### config.mk
export PLATFORM = asap7
export DESIGN_NAME = stack_sequencer
export DESIGN_NICKNAME = d
export VERILOG_FILES = /design/src/rtl/stack_sequencer_pkg.sv /design/src/rtl/stack_sequencer_prio_enc.sv /design/src/rtl/stack_sequencer.sv
export SDC_FILE = /design/constraint.sdc
export NUM_CORES = 1
export LEC_CHECK = 0
export ABC_CLOCK_PERIOD_IN_PS = 405
export BUFFER_PORTS_ARGS = -buffer_cell BUFx4_ASAP7_75t_R
export CAP_MARGIN = 20
export CELL_PAD_IN_SITES_DETAIL_PLACEMENT = 0
export CELL_PAD_IN_SITES_GLOBAL_PLACEMENT = 1
export CORE_ASPECT_RATIO = 1.75
export CORE_MARGIN = 1
export CORE_UTILIZATION = 35
export CORNER = BC
export CTS_BUF_LIST = BUFx4_ASAP7_75t_R
export DETAILED_ROUTE_END_ITERATION = 8
export GPL_TIMING_DRIVEN = 0
export HOLD_SLACK_MARGIN = 8.0
export PLACE_DENSITY_LB_ADDON = 0.1
export SYNTH_ARGS = -nofsm -noshare
export SYNTH_HDL_FRONTEND = slang
export SYNTH_SLANG_ARGS = --single-unit
### constraint.sdc
# times in ps, capacitances in fF
create_clock -name clk -period 405 [get_ports clk]
set_input_delay 60.75 -clock clk [delete_from_list [all_inputs] [get_ports clk]]
set_output_delay 60.75 -clock clk [all_outputs]
set_load 1 [all_outputs]
### src/rtl/stack_sequencer_pkg.sv
// Shared types and mask layout for the stack sequencer.
// Mask bit i selects register/item index i.
package stack_sequencer_pkg;

    typedef enum logic {
        STACK_POP  = 1'b0,
        STACK_PUSH = 1'b1
    } stack_dir_e;

    typedef enum logic [1:0] {
        SEQ_IDLE = 2'd0,
        SEQ_XFER = 2'd1,
        SEQ_DONE = 2'd2
    } stack_seq_state_e;

    localparam int STACK_SP_BIT = 4;

    localparam logic [15:0] STACK_AX     = 16'h0001;
    localparam logic [15:0] STACK_CX     = 16'h0002;
    localparam logic [15:0] STACK_DX     = 16'h0004;
    localparam logic [15:0] STACK_BX     = 16'h0008;
    localparam logic [15:0] STACK_SP     = 16'h0010;
    localparam logic [15:0] STACK_BP     = 16'h0020;
    localparam logic [15:0] STACK_SI     = 16'h0040;
    localparam logic [15:0] STACK_DI     = 16'h0080;
    localparam logic [15:0] STACK_ES     = 16'h0100;
    localparam logic [15:0] STACK_CS     = 16'h0200;
    localparam logic [15:0] STACK_SS     = 16'h0400;
    localparam logic [15:0] STACK_DS     = 16'h0800;
    localparam logic [15:0] STACK_FLAGS  = 16'h1000;
    localparam logic [15:0] STACK_ALL_GP = 16'h00FF;

endpackage

### src/rtl/stack_sequencer_prio_enc.sv
// Lowest/highest set-bit encoder used to pick the next stack item.
module mask_prio_enc #(
    parameter int MASK_W = 16,
    parameter int IDX_W  = $clog2(MASK_W)
) (
    input  logic [MASK_W-1:0] mask,
    output logic [IDX_W-1:0]  lo_idx,
    output logic [IDX_W-1:0]  hi_idx,
    output logic              any_set
);

    always_comb begin
        lo_idx = '0;
        hi_idx = '0;
        for (int i = MASK_W - 1; i >= 0; i--) begin
            if (mask[i]) lo_idx = IDX_W'(i);
        end
        for (int i = 0; i < MASK_W; i++) begin
            if (mask[i]) hi_idx = IDX_W'(i);
        end
    end

    assign any_set = |mask;

endmodule

### src/rtl/stack_sequencer.sv
// Walks a push/pop register mask and issues one stack access per set bit.
// Addresses are SS offsets; the BIU adds the segment base.
//
// state    | meaning
// ---------+-----------------------------------------------------------
// SEQ_IDLE | waiting for start; captures mask, direction and SP
// SEQ_XFER | one access in flight per cycle group, held until mem_ack
// SEQ_DONE | one-cycle done pulse, final SP valid on sp_out
module stack_sequencer
    import stack_sequencer_pkg::*;
#(
    parameter int MASK_W = 16,
    parameter int IDX_W  = 4,
    parameter int ADDR_W = 16,
    parameter int DATA_W = 16,
    parameter int SP_BIT = STACK_SP_BIT
) (
    input  logic              clk,
    input  logic              reset,
    input  logic              start,
    input  logic              start_push,
    input  logic [MASK_W-1:0] start_mask,
    input  logic [ADDR_W-1:0] sp_in,
    output logic              busy,
    output logic              done,
    output logic [ADDR_W-1:0] sp_out,
    output logic [IDX_W-1:0]  rd_index,
    input  logic [DATA_W-1:0] rd_data,
    output logic              wr_en,
    output logic [IDX_W-1:0]  wr_index,
    output logic [DATA_W-1:0] wr_data,
    output logic              mem_req,
    output logic              mem_wr,
    output logic [ADDR_W-1:0] mem_addr,
    output logic [DATA_W-1:0] mem_wdata,
    input  logic              mem_ack,
    input  logic [DATA_W-1:0] mem_rdata
);

    localparam logic [ADDR_W-1:0] STEP = ADDR_W'(DATA_W / 8);

    stack_seq_state_e  state_q, state_d;
    stack_dir_e        dir_q, dir_d;
    logic [MASK_W-1:0] mask_q, mask_d;
    logic [ADDR_W-1:0] sp_q, sp_d;
    logic [ADDR_W-1:0] sp_orig_q, sp_orig_d;
    logic              busy_q, busy_d;
    logic              done_q, done_d;

    logic [IDX_W-1:0]  lo_idx, hi_idx, item;
    logic              any_set, in_xfer, is_push, is_sp_item;
    logic [MASK_W-1:0] mask_rem;

    mask_prio_enc #(
        .MASK_W (MASK_W),
        .IDX_W  (IDX_W)
    ) u_prio_enc (
        .mask    (mask_q),
        .lo_idx  (lo_idx),
        .hi_idx  (hi_idx),
        .any_set (any_set)
    );

    // Push stores low registers first; pop restores in the mirrored order.
    assign is_push    = (dir_q == STACK_PUSH);
    assign item       = is_push ? lo_idx : hi_idx;
    assign is_sp_item = (item == IDX_W'(SP_BIT));
    assign in_xfer    = (state_q == SEQ_XFER) && any_set;
    assign mask_rem   = mask_q & ~(MASK_W'(1) << item);

    always_comb begin
        state_d   = state_q;
        dir_d     = dir_q;
        mask_d    = mask_q;
        sp_d      = sp_q;
        sp_orig_d = sp_orig_q;
        busy_d    = busy_q;
        done_d    = 1'b0;
        case (state_q)
            SEQ_IDLE: begin
                if (start) begin
                    dir_d     = start_push ? STACK_PUSH : STACK_POP;
                    mask_d    = start_mask;
                    sp_d      = sp_in;
                    sp_orig_d = sp_in;
                    busy_d    = 1'b1;
                    if (|start_mask) begin
                        state_d = SEQ_XFER;
                    end else begin
                        state_d = SEQ_DONE;
                        done_d  = 1'b1;
                    end
                end
            end
            SEQ_XFER: begin
                if (!any_set) begin
                    state_d = SEQ_DONE;
                    done_d  = 1'b1;
                end else if (mem_ack) begin
                    sp_d   = is_push ? (sp_q - STEP) : (sp_q + STEP);
                    mask_d = mask_rem;
                    if (mask_rem == '0) begin
                        state_d = SEQ_DONE;
                        done_d  = 1'b1;
                    end
                end
            end
            SEQ_DONE: begin
                state_d = SEQ_IDLE;
                busy_d  = 1'b0;
            end
            default: begin
                state_d = SEQ_IDLE;
                busy_d  = 1'b0;
            end
        endcase
    end

    always_ff @(posedge clk or posedge reset) begin
        if (reset) begin
            state_q   <= SEQ_IDLE;
            dir_q     <= STACK_POP;
            mask_q    <= '0;
            sp_q      <= '0;
            sp_orig_q <= '0;
            busy_q    <= 1'b0;
            done_q    <= 1'b0;
        end else begin
            state_q   <= state_d;
            dir_q     <= dir_d;
            mask_q    <= mask_d;
            sp_q      <= sp_d;
            sp_orig_q <= sp_orig_d;
            busy_q    <= busy_d;
            done_q    <= done_d;
        end
    end

    assign busy      = busy_q;
    assign done      = done_q;
    assign sp_out    = sp_q;
    assign rd_index  = item;
    assign mem_req   = in_xfer;
    assign mem_wr    = is_push;
    assign mem_addr  = is_push ? (sp_q - STEP) : sp_q;
    // The SP slot carries the pre-sequence SP, not the register file copy.
    assign mem_wdata = is_sp_item ? DATA_W'(sp_orig_q) : rd_data;
    assign wr_en     = in_xfer && mem_ack && !is_push && !is_sp_item;
    assign wr_index  = item;
    assign wr_data   = mem_rdata;

endmodule

== Word level (Yosys, flattened, before mapping) ==
Index checks and enable logic that the tools add are counted.
Word-level totals
  logic and storage cells: 93
  output and inout bits: 77
  input port bits: 69
  register bits: 53
Operators by class
  shifts and indexed selects: 1
  equal/unequal tests: 7
  add/sub/neg operators: 2
  mux-type cells: 58
  bitwise logic cells: 3
  reductions and logical operators: 15
Operators by type and width (number)
  two-way mux 16 bit: 9
  two-way mux 4 bit: 25
  one-hot mux 16 bit (2 select lines): 2
  OR reduction 16 bit: 2
  adder 16 x 2 -> 16 bit, second input constant: 1
  bitwise AND 16 bit: 1
  zero test 16 bit: 1
  NOT 16 bit: 1
  left shift 1 x 4 -> 16 bit, first input constant: 1
  subtractor 16 x 2 -> 16 bit, second input constant: 1
  two-way mux 2 bit: 7
  two-way mux 3 bit: 4
  two-way mux 1 bit: 8
  inequality test 2 bit, second input constant: 3
  == test 4 x 3 -> 1 bit, second input constant: 1
  logical AND 1 bit: 4
  one-hot mux 1 bit (2 select lines): 2
  one-hot mux 2 bit (2 select lines): 1
  AND reduction 2 bit: 2
  AND reduction 4 bit: 1
  inequality test 3 x 2 -> 1 bit, second input constant: 1
  inequality test 3 bit, second input constant: 1
  AND reduction 3 bit: 1
  == test 2 x 1 -> 1 bit, second input constant: 1
  other kinds (4): 5

== Longest topological paths before layout ==
Gate-level depths: netlist of run 1.
  depth in word-level cells: 25
  depth in mapped cells: 12
  depth with buffers taken out: 10

== Cells and area by module ==
A second synthesis of run 1 with hierarchy kept.
Second synthesis, totals
  cells, all modules: 502
  area total of the unflattened synthesis: 62.723 µm²
Modules (own cells, without submodules)
  stack_sequencer: area each 58.145 µm², cells each 447, seq. area each 20.091 µm², instances 1
  mask_prio_enc: area each 4.578 µm², cells each 55, seq. area each 0.000 µm², instances 1

== Worst setup path before layout of run 1 ==
No wires, ideal clock.
  path type: register to output
  from: reg mask_q[14]
  to: out mem_wdata[10]
  stages on the path, launching flop included: 12
  path buffers: 2
  arrival time: 261.0 ps
  required time: 344.2 ps
  setup slack: 83.3 ps
  path through: DFFASRHQNx1 -> INVx1 -> OA211x2 -> OA21x2 -> OR3x1 -> AND2x2 -> INVx3 -> OR3x1 -> BUFx3 -> BUFx2 -> NOR2x1 -> AO21x1
Between the ends
  longest elaborated chain between the ends: 18
  elaborated cells between the ends (all ways): 20
  those cells by class: eq/ne (1); mux (19)
Ends and longest elaborated chain
  from (decl): line stack_sequencer.sv:44  | logic [MASK_W-1:0] mask_q, mask_d;
  from (signal assigned): line stack_sequencer.sv:131  | mask_q <= mask_d;
  two-way mux 4 bit (15 in a row): line stack_sequencer_prio_enc.sv:16  | if (mask[i]) lo_idx = IDX_W'(i);
  two-way mux 4 bit *: line stack_sequencer.sv:66  | assign item = is_push ? lo_idx : hi_idx;
  named net rd_index[0]: line stack_sequencer.sv:27  | output logic [IDX_W-1:0] rd_index,
  == test 4 x 3 -> 1 bit *: line stack_sequencer.sv:67  | assign is_sp_item = (item == IDX_W'(SP_BIT));
  two-way mux 16 bit *: line stack_sequencer.sv:147  | assign mem_wdata = is_sp_item ? DATA_W'(sp_orig_q) : rd_data;
  to (decl): line stack_sequencer.sv:35  | output logic [DATA_W-1:0] mem_wdata,
The timed path passes the listed nets; every way through them passes the cells marked *.

== Worst setup path after layout of run 1 ==
  from: reg mask_q[8]
  to: out mem_wdata[6]
Between the ends
  longest elaborated chain between the ends: 12
  elaborated cells between the ends (all ways): 20
  those cells by class: eq/ne (1); mux (19)
Ends and longest elaborated chain (line)
  two-way mux 4 bit (9 in a row): stack_sequencer_prio_enc.sv:16
  two-way mux 4 bit *: stack_sequencer.sv:66
  == test 4 x 3 -> 1 bit *: stack_sequencer.sv:67
  two-way mux 16 bit *: stack_sequencer.sv:147
Every way passes the cells marked *; elsewhere a longest branch is shown, timed or not.

==> flow_summary.yaml, run 1 <==
outcome:
  status: "completed"
power_and_ir_drop:
  ir_worst_vdd_uv: 2460
  p_leak_nw: 57.5
  power-per-cell-area_nw_per_um2: 7910
routing:
  drt-m2-wl_um: 579
  ant_nets: 0
  route.m3.wl_um: 1110
  drt-initial-drc-count: 113
  num_vias: 5419
  dr.pass1.iters: 3
  wl_m4_um: 110
  drc: 0
  viasPerCell: 6.52
  wl_um: 1900
  wl_per_cell_um: 2.29
cts:
  clk_pin_slew_ps: 25
  cts_max_level: 2
  clockRootBuffer: "BUFx4"
  worstSkewPairLatency_ps: 48
  cts_buffer_depth: 2
  holdBufCountCts: 0
  clock-sinks: 53
  numCtsBuffers: 5
  cts_tree: "done"
place:
  gp_congestion: 0.553
  port_buffers: 129
  dp_hpwl_um: 1530
grt:
  grt_remaining_overflow: 0
  grt_pass1_wl_um: 2800
  grt_max_degree: 40
  grt_pass1_vias: 5194
  grt.total_usage_pct: 9.54
worst_setup_path:
  end_kind: "output port"
  crit_type: "reg2out"
  cp_max_fo: 10
  cpMaxStageDelayCell: "DFFASRHQNx1"
  slowest_delay_ps: 64
  ff2ff_setup_slack_ps: 99
  critPathRequiredTime_ps: 344
  crit_chain: "AND4x2, OA31x2, OA22x2, BUFx6f, NAND2x1, OR3x1, BUFx3, BUFx2, AO21x1, BUFx4"
  start_kind: "register"
  cp_data_arrival_time_ps: 335
sta:
  post-route-min-period_ps: 396
  drv_slew: 0
  finalSetupViolCount: 0
  max_freq_mhz: 2530
  whs_ps: 24.5
  timing_hold_violations_final: 0
  relSlewSlack_pct: 77.4
  layout_worst_path_cycle_share_pct: 97.7
  tns_ps: 0
  tightest_slew_ps: 72.2
  skew_ps: 4.53
  rsz0062_at_grt: "false"
floorplanning:
  die_w_um: 12.1
  die-area_um2: 238
  fp.coreArea_um2: 176
  io_pins: 146
  fp.dieH_um: 19.7
  row_count: 65
  initial_core_util_pct: 35.5
hold_path:
  hold_path_class: "in2async"
synthesis:
  synth_area_um2: 62.5
  synthFlopType: "DFFASRHQNx1"
  synthArstFlopShare_pct: 100
  ys_types: 42
  synth_seq_cells: 53
  ys_warn_count: 1
  syn_inst: 496
  yosysSeqAreaShare_pct: 32.1
  synth_area_per_cell_um2: 0.126
job:
  cap_violations: 0
final_layout:
  drive_gt1_share_pct: 45.6
  fin_util_pct: 48.0
  syn2layout_area_growth_pct: 35.3
  n_fill_cell: 1059
  antenna_cells: 0
  final_nets: 769
==> worst max-delay path: cells and delay by family, from the launching register on <==
kind	cells	cell delay, ps
AOI/OAI and AO/OA	3	60
and+or+nand+nor	3	78
buffers and inverters	4	79
DFF	1	64
==> where the power goes <==
group | internal, mW | switching (mW)
sequential | 0.185 | 0.0254
clock | 0.0363 | 0.0754
combinational | 0.196 | 0.151
total | 0.417 | 0.252
==> per-stage QoR <==
step	cells	power (mW)	instance area, µm²	setup WS (ps)
floorplan	548	0.429	64.8	83.3
global placement	807	0.540	81.8	39.8
detailed placement	808	0.541	82.1	39.6
CTS	828	0.661	84.2	2.04
global route	831	0.689	84.6	0.142
finish	831	0.669	84.6	9.30
==> metal layers <==
metal | GRT usage, % | vias to the layer above | share of wire, %
M7 | 0 | - | 0
M6 | 0 | 0 | 0
M5 | 3.75 | 0 | 5.5
M4 | 2.03 | 107 | 5.8
M3 | 23.5 | 310 | 58
M2 | 16.3 | 2967 | 30
M1 | - | 2035 | -
==> placed cells by master, fill, tap and decap left out, types with 2 or more instances in the layout <==
cell         synthesis  layout
XNOR2x2             21      21
NAND2x2              2       2
BUFx4                0     134
AND3x2               2       2
DFFASRHQNx1         53      53
INVx1               42      41
AND5x1               2       2
BUFx2               48      46
INVx4                1       2
OR4x1                9       9
BUFx4f               1       2
NAND2x1             31      31
OR3x1               14      14
AOI21x1             14      14
NAND3x1              2       2
OAI21x1             14      14
OR2x2                7       7
OA22x2               5       5
TIEHIx1              1      53
AND3x1              24      24
AO221x2              2       2
OA211x2              9       9
OA21x2              26      26
OR5x1                3       3
AND2x2              27      26
AO21x1              65      65
AO22x1               3       3
AND4x1               7       7
BUFx6f               3       4
AOI221x1             3       3
NOR2x1              29      29
AND2x4               1       2
INVx2                1       2
BUFx3                4      19
AOI22x1             11      11
AO211x2              2       2
==> synthesized netlist by cell type, types with 4 or more instances <==
library cell / n / area [µm²]
AND4x1: 7 / 0.714
OAI21x1: 14 / 1.63
INVx1: 42 / 1.84
AND2x2: 27 / 2.36
OR3x1: 14 / 1.22
AOI22x1: 11 / 1.60
AND3x1: 24 / 2.10
OR2x2: 7 / 0.612
BUFx3: 4 / 0.350
XNOR2x2: 21 / 3.37
OR4x1: 9 / 0.919
BUFx2: 48 / 3.50
OA211x2: 9 / 1.05
NOR2x1: 29 / 2.54
AO21x1: 65 / 5.69
AOI21x1: 14 / 1.63
OA21x2: 26 / 2.65
DFFASRHQNx1: 53 / 20.1
NAND2x1: 31 / 2.71
OA22x2: 5 / 0.729
==> cells by family after synthesis <==
group / synth area share, %
xor+xnor: 5.39
flops: 32.1
buf+inv: 10.3
other cells: 0.0700
simple gates: 24.0
compound gates: 28.1
==> flip-flops by register name (all words and copies together) (netlist names) <==
| signal | flops |
|---|---|
| busy | 1 |
| done | 1 |
| mask_q | 16 |
| mem_wr | 1 |
| sp_orig_q | 16 |
| sp_out | 16 |
| state_q | 2 |
==> path summary, 6_finish.rpt <==
| path | end | start | cells after the start |
|---|---|---|---|
| worst min register to register | sp_out[0] | sp_out[0] | 1 |
| min in group clk | mask_q[6] | start_mask[6] | 2 |
| max in group asynchronous | sp_out[2] | reset | 3 |
| worst max-delay path | mem_wdata[6] | mask_q[8] | 10 |
| worst min-delay path | mask_q[6] | reset | 2 |
| worst max register to register | state_q[1] | mask_q[8] | 10 |
==> cell type report <==
type	count	area, µm²	area share (%)
Multi-Input combinational cell	341	36.0	42.5
Sequential cell	53	20.1	23.8
Timing Repair Buffer	145	14.8	17.5
Buffer	56	4.52	5.34
Tap cell	130	3.79	4.48
Tie cell	53	2.32	2.74
Inverter	45	2.07	2.45
Clock buffer	5	0.510	0.603
Clock inverter	3	0.510	0.603
==> repair_timing <==
| action | CTS | global route |
|---|---|---|
| setup endpoints to repair | 14 | 17 |
| gates resized for setup | 1 | 5 |
| pin swaps | 0 | 1 |
| setup buffers | 12 | 3 |
No activity file was read; power rests on OpenSTA's default activity.
==> run 2, diff against run 1 <==
CORE_UTILIZATION = 42   (was 35)
MAX_ROUTING_LAYER = M5   (was not set)
SETUP_SLACK_MARGIN = 20.0   (was not set)
==> run 2 against run 1 <==
Net effect: final cell count shrank 0.48%; combinational power is 3% higher; maximum frequency rose by 4.5%; final area increased by 0.48%; hold slack better by 1.3 ps; critical path type unchanged; largest cell class unchanged; largest power group unchanged.
==> flow_summary.yaml, run 2 (synthesis results as in run 1) <==
place:
  gp_congestion: 0.598
  place_area_um2: 81.7
  port_buffers: 129
  post-place-ws_ps: 40.7
  dp_hpwl_um: 1480
routing:
  drt-m2-wl_um: 512
  wl_um: 1820
  viasPerCell: 6.58
  route.m3.wl_um: 1070
  drt-initial-drc-count: 68
  ant_nets: 0
  drc: 0
  wl_per_cell_um: 2.21
  num_vias: 5438
  dr.pass1.iters: 3
  wl_m4_um: 119
worst_setup_path:
  cp_data_arrival_time_ps: 318
  critPathRequiredTime_ps: 344
  start_kind: "register"
  cp_max_fo: 10
  crit_type: "reg2out"
  end_kind: "output port"
floorplanning:
  initial_core_util_pct: 42.8
  fp.dieH_um: 18.1
  row_count: 59
  fp.coreArea_um2: 146
  io_pins: 146
  die-area_um2: 204
  die_w_um: 11.2
cts:
  clock-sinks: 53
  cts_buffer_depth: 2
  clockRootBuffer: "BUFx4"
  cts_max_level: 2
  clk_pin_slew_ps: 23
  cts_tree: "done"
  holdBufCountCts: 0
  worstSkewPairLatency_ps: 46
  numCtsBuffers: 5
sta:
  layout_worst_path_cycle_share_pct: 93.5
  tns_ps: 0
  skew_ps: 4.40
  post-route-min-period_ps: 378
  timing_hold_violations_final: 0
  finalSetupViolCount: 0
  tightest_slew_ps: 66.2
  rsz0062_at_grt: "false"
  relSlewSlack_pct: 79.3
  drv_slew: 0
  fin_ws_ps: 26.5
  max_freq_mhz: 2640
final_layout:
  final_nets: 778
  antenna_cells: 0
  final_common_cell: "BUFx4"
  fin_util_pct: 58.1
  drive_gt1_share_pct: 46.8
  syn2layout_area_growth_pct: 36.0
  final_area_um2: 85.0
  layout_common_cells: "BUFx4, AO21x1, DFFASRHQNx1, TIEHIx1, BUFx2"
power_and_ir_drop:
  ir_worst_vdd_uv: 3010
  power-per-cell-area_nw_per_um2: 7810
  p_leak_nw: 59.0
hold_path:
  hold_path_class: "in2async"
job:
  cap_violations: 0
grt:
  grt_pass1_vias: 5219
  grt_pass1_wl_um: 2690
  grt.total_usage_pct: 13.9
  grt_remaining_overflow: 0
  grt_max_degree: 40
outcome:
  status: "completed"
run 2: repair_timing:
item | in CTS | in global routing
setup buffers | 10 | 12
setup endpoints to repair | 18 | 17
pin swaps | 0 | 2
endpoints found under the hold margin | 0 | 0
cloned | 1 | 1
gates resized for setup | 15 | 4
run 2: final timing paths:
path / slack [ps] / start / to / depth (start not counted)
hold / removal: 26 / reset / mask_q[6] / 2
max in group asynchronous: 321 / reset / sp_out[2] / 3
min in group clk: 31 / start_mask[6] / mask_q[6] / 2
setup reg to reg: 105 / mask_q[2] / state_q[1] / 11
setup / recovery: 27 / mem_wr / mem_addr[13] / 7
hold reg to reg: 40 / sp_out[0] / sp_out[0] / 1
run 2: worst max-delay path: stages, from the launching register on:
cell and delay [ps]:
DFFASRHQNx1 56, INVx1 29, BUFx2 32, AND4x1 41, AND3x1 38, AND3x1 27, XNOR2x2 26, BUFx4 18
run 2: layout make-up:
type	instances	area, µm²
Clock inverter	2	0.131
Sequential cell	53	20.1
Tie cell	53	2.32
Clock buffer	5	0.510
Tap cell	118	3.44
Timing Repair Buffer	154	15.7
Fill cell	917	61.2
Inverter	45	2.08
Buffer	56	4.65
Multi-Input combinational cell	341	36.1
run 2: per-stage QoR:
stage / power, mW / hold WS (ps) / instances
after floorplan: 0.429 / 38.1 / 548
after global placement: 0.536 / 39.8 / 795
after detailed placement: 0.538 / 39.5 / 796
after CTS: 0.645 / 26.7 / 814
after global routing: 0.683 / 25.8 / 827
final: 0.664 / 25.8 / 827
run 2: where the power goes:
part / internal, mW / switching [mW] / total [mW] / leakage (nW)
Clock: 0.0322 / 0.0658 / 0.0979 / 0.462
Combinational: 0.204 / 0.154 / 0.358 / 52.2
Sequential: 0.185 / 0.0226 / 0.208 / 6.39
run 2: per-layer routing:
layer | vias up | track usage [%] | share of wire (%)
M7 | - | - | 0
M6 | 0 | - | 0
M5 | 0 | 4.39 | 6.5
M4 | 109 | 1.93 | 6.5
M3 | 342 | 26.9 | 59
M2 | 2935 | 17.7 | 28
M1 | 2052 | - | -
==> run 3, diff against run 2 <==
ABC_CLOCK_PERIOD_IN_PS = 400   (was 405)
clock period = 400 ps   (was 405 ps; I/O delays follow)
==> run 3 against run 2 <==
Net effect: clock power grew 2%; via count grew 2.6%; die area did not move; critical path depth is 5 higher; first-iteration DRC count decreased by 38%; clock-buffer cell count did not move; sequential power about the same; final cell count grew 0.73%; sequential share of layout area shrank 0.14 points; global-route usage about the same; largest power group unchanged.
==> flow_summary.yaml, run 3 (synthesis results as in run 1) <==
grt:
  grt.total_usage_pct: 13.9
  grt_pass1_vias: 5226
  grt_remaining_overflow: 0
  grt_pass1_wl_um: 2690
  grt_max_degree: 40
hold_path:
  hold_path_class: "in2async"
worst_setup_path:
  cp_max_fo: 9
  end_kind: "output port"
  r2r_start: "mask_q[2]"
  critPathRequiredTime_ps: 340
  setup.worst_path.start: "mask_q[2]"
  crit_type: "reg2out"
  start_kind: "register"
  cp_data_arrival_time_ps: 315
cts:
  clk_pin_slew_ps: 24
  cts_max_level: 2
  cts_buffer_depth: 2
  numCtsBuffers: 5
  clock-sinks: 53
  cts_tree: "done"
  clockRootBuffer: "BUFx4"
  worstSkewPairLatency_ps: 46
routing:
  viasPerCell: 6.70
  wl_per_cell_um: 2.20
  ant_nets: 0
  num_vias: 5578
  drt-initial-drc-count: 42
  drc: 0
  wl_um: 1830
  dr.pass1.iters: 3
sta:
  fin_ws_ps: 24.8
  skew_ps: 5.13
  rsz0062_at_grt: "true"
  tightest_slew_ps: 65.9
  relSlewSlack_pct: 79.4
  finalSetupViolCount: 0
  timing_hold_violations_final: 0
  tns_ps: 0
  layout_worst_path_cycle_share_pct: 93.8
  drv_slew: 0
  max_freq_mhz: 2670
  post-route-min-period_ps: 375
floorplanning:
  fp.coreArea_um2: 146
  initial_core_util_pct: 42.8
  fp.dieH_um: 18.1
  row_count: 59
  io_pins: 146
  die-area_um2: 204
  die_w_um: 11.2
final_layout:
  layout_common_cells: "BUFx4, AO21x1, DFFASRHQNx1, TIEHIx1, BUFx2"
  syn2layout_area_growth_pct: 36.8
  drive_gt1_share_pct: 47.4
  antenna_cells: 0
  final_nets: 784
  final_common_cell: "BUFx4"
power_and_ir_drop:
  ir_worst_vdd_uv: 2970
  power-per-cell-area_nw_per_um2: 7860
  p_leak_nw: 59.9
place:
  dp_hpwl_um: 1480
  gp_congestion: 0.598
  port_buffers: 129
  post-place-ws_ps: 36.5
job:
  cap_violations: 0
outcome:
  status: "completed"
==> run 3: cell count changes in the layout (fill, tap and decap cells not counted) <==
cell | before | now
AND4x2 | 2 | 3
AND4x1 | 6 | 5
BUFx3 | 25 | 32
INVx4 | 1 | 2
BUFx6f | 8 | 7
INVx3 | 2 | 1
==> run 3: power breakdown <==
part	internal (mW)	leakage, nW	switching (mW)
logic	0.205	53.1	0.156
clock network	0.0326	0.462	0.0667
registers	0.188	6.39	0.0239
total	0.426	59.9	0.246
==> run 3: cell type report <==
type | instances | area [µm²]
fillers | 911 | 60.7
multi-input cells | 341 | 36.1
flip-flops and latches | 53 | 20.1
repair buffers | 160 | 16.2
plain buffers | 56 | 4.65
well taps | 118 | 3.44
tie cells | 53 | 2.32
inverters | 45 | 2.10
clock buffers | 5 | 0.510
clock inverters | 2 | 0.131
==> run 3: metrics by stage <==
step                hold WS (ps)  power [mW]  utilization (%)  instances  cell area (µm²)
finish                      25.1       0.672             58.5        833             85.5
global route                25.0       0.690             58.5        833             85.5
CTS                         25.9       0.653             57.4        816             83.9
detailed placement          39.5       0.545             55.9        796             81.7
global placement            39.8       0.543             55.7        795             81.4
floorplan                   38.1       0.434                -        548             64.8
==> run 3: routing by layer <==
| layer | routed length, µm | track usage [%] | vias to the layer above |
|---|---|---|---|
| M6 | 0 | - | 0 |
| M4 | 119 | 1.93 | 109 |
| M3 | 1090 | 27.1 | 346 |
| M7 | 0 | - | - |
| M1 | - | - | 2064 |
| M5 | 111 | 4.15 | 0 |
| M2 | 514 | 17.7 | 3059 |
==> run 3: worst max-delay path, cell delays in order, from the launching register on <==
cell,delay (ps)
DFFASRHQNx1,51
BUFx3,19
AND4x2,31
OA31x2,23
OA22x2,17
BUFx6f,15
NAND2x2,11
OR3x1,24
BUFx6f,17
BUFx6f,17
NOR2x1,8
AO21x1,12
BUFx4,17
==> run 3: final timing paths <==
kind                           endpoint  slack [ps]  cells past startpoint
setup / recovery           mem_wdata[9]          25                     12
hold / removal                mask_q[6]          25                      2
setup reg to reg                   done          99                     11
hold reg to reg               sp_out[0]          40                      1
max in group asynchronous     sp_out[3]         315                      3
min in group clk              mask_q[2]          30                      2
==> run 3: repair_timing <==
item                       in CTS  in global routing
setup endpoints to repair      18                 18
cloned                          1                  1
hold buffers                    0                  0
gates resized for setup        16                  5
setup buffers                  12                 16
pin swaps                       0                  3
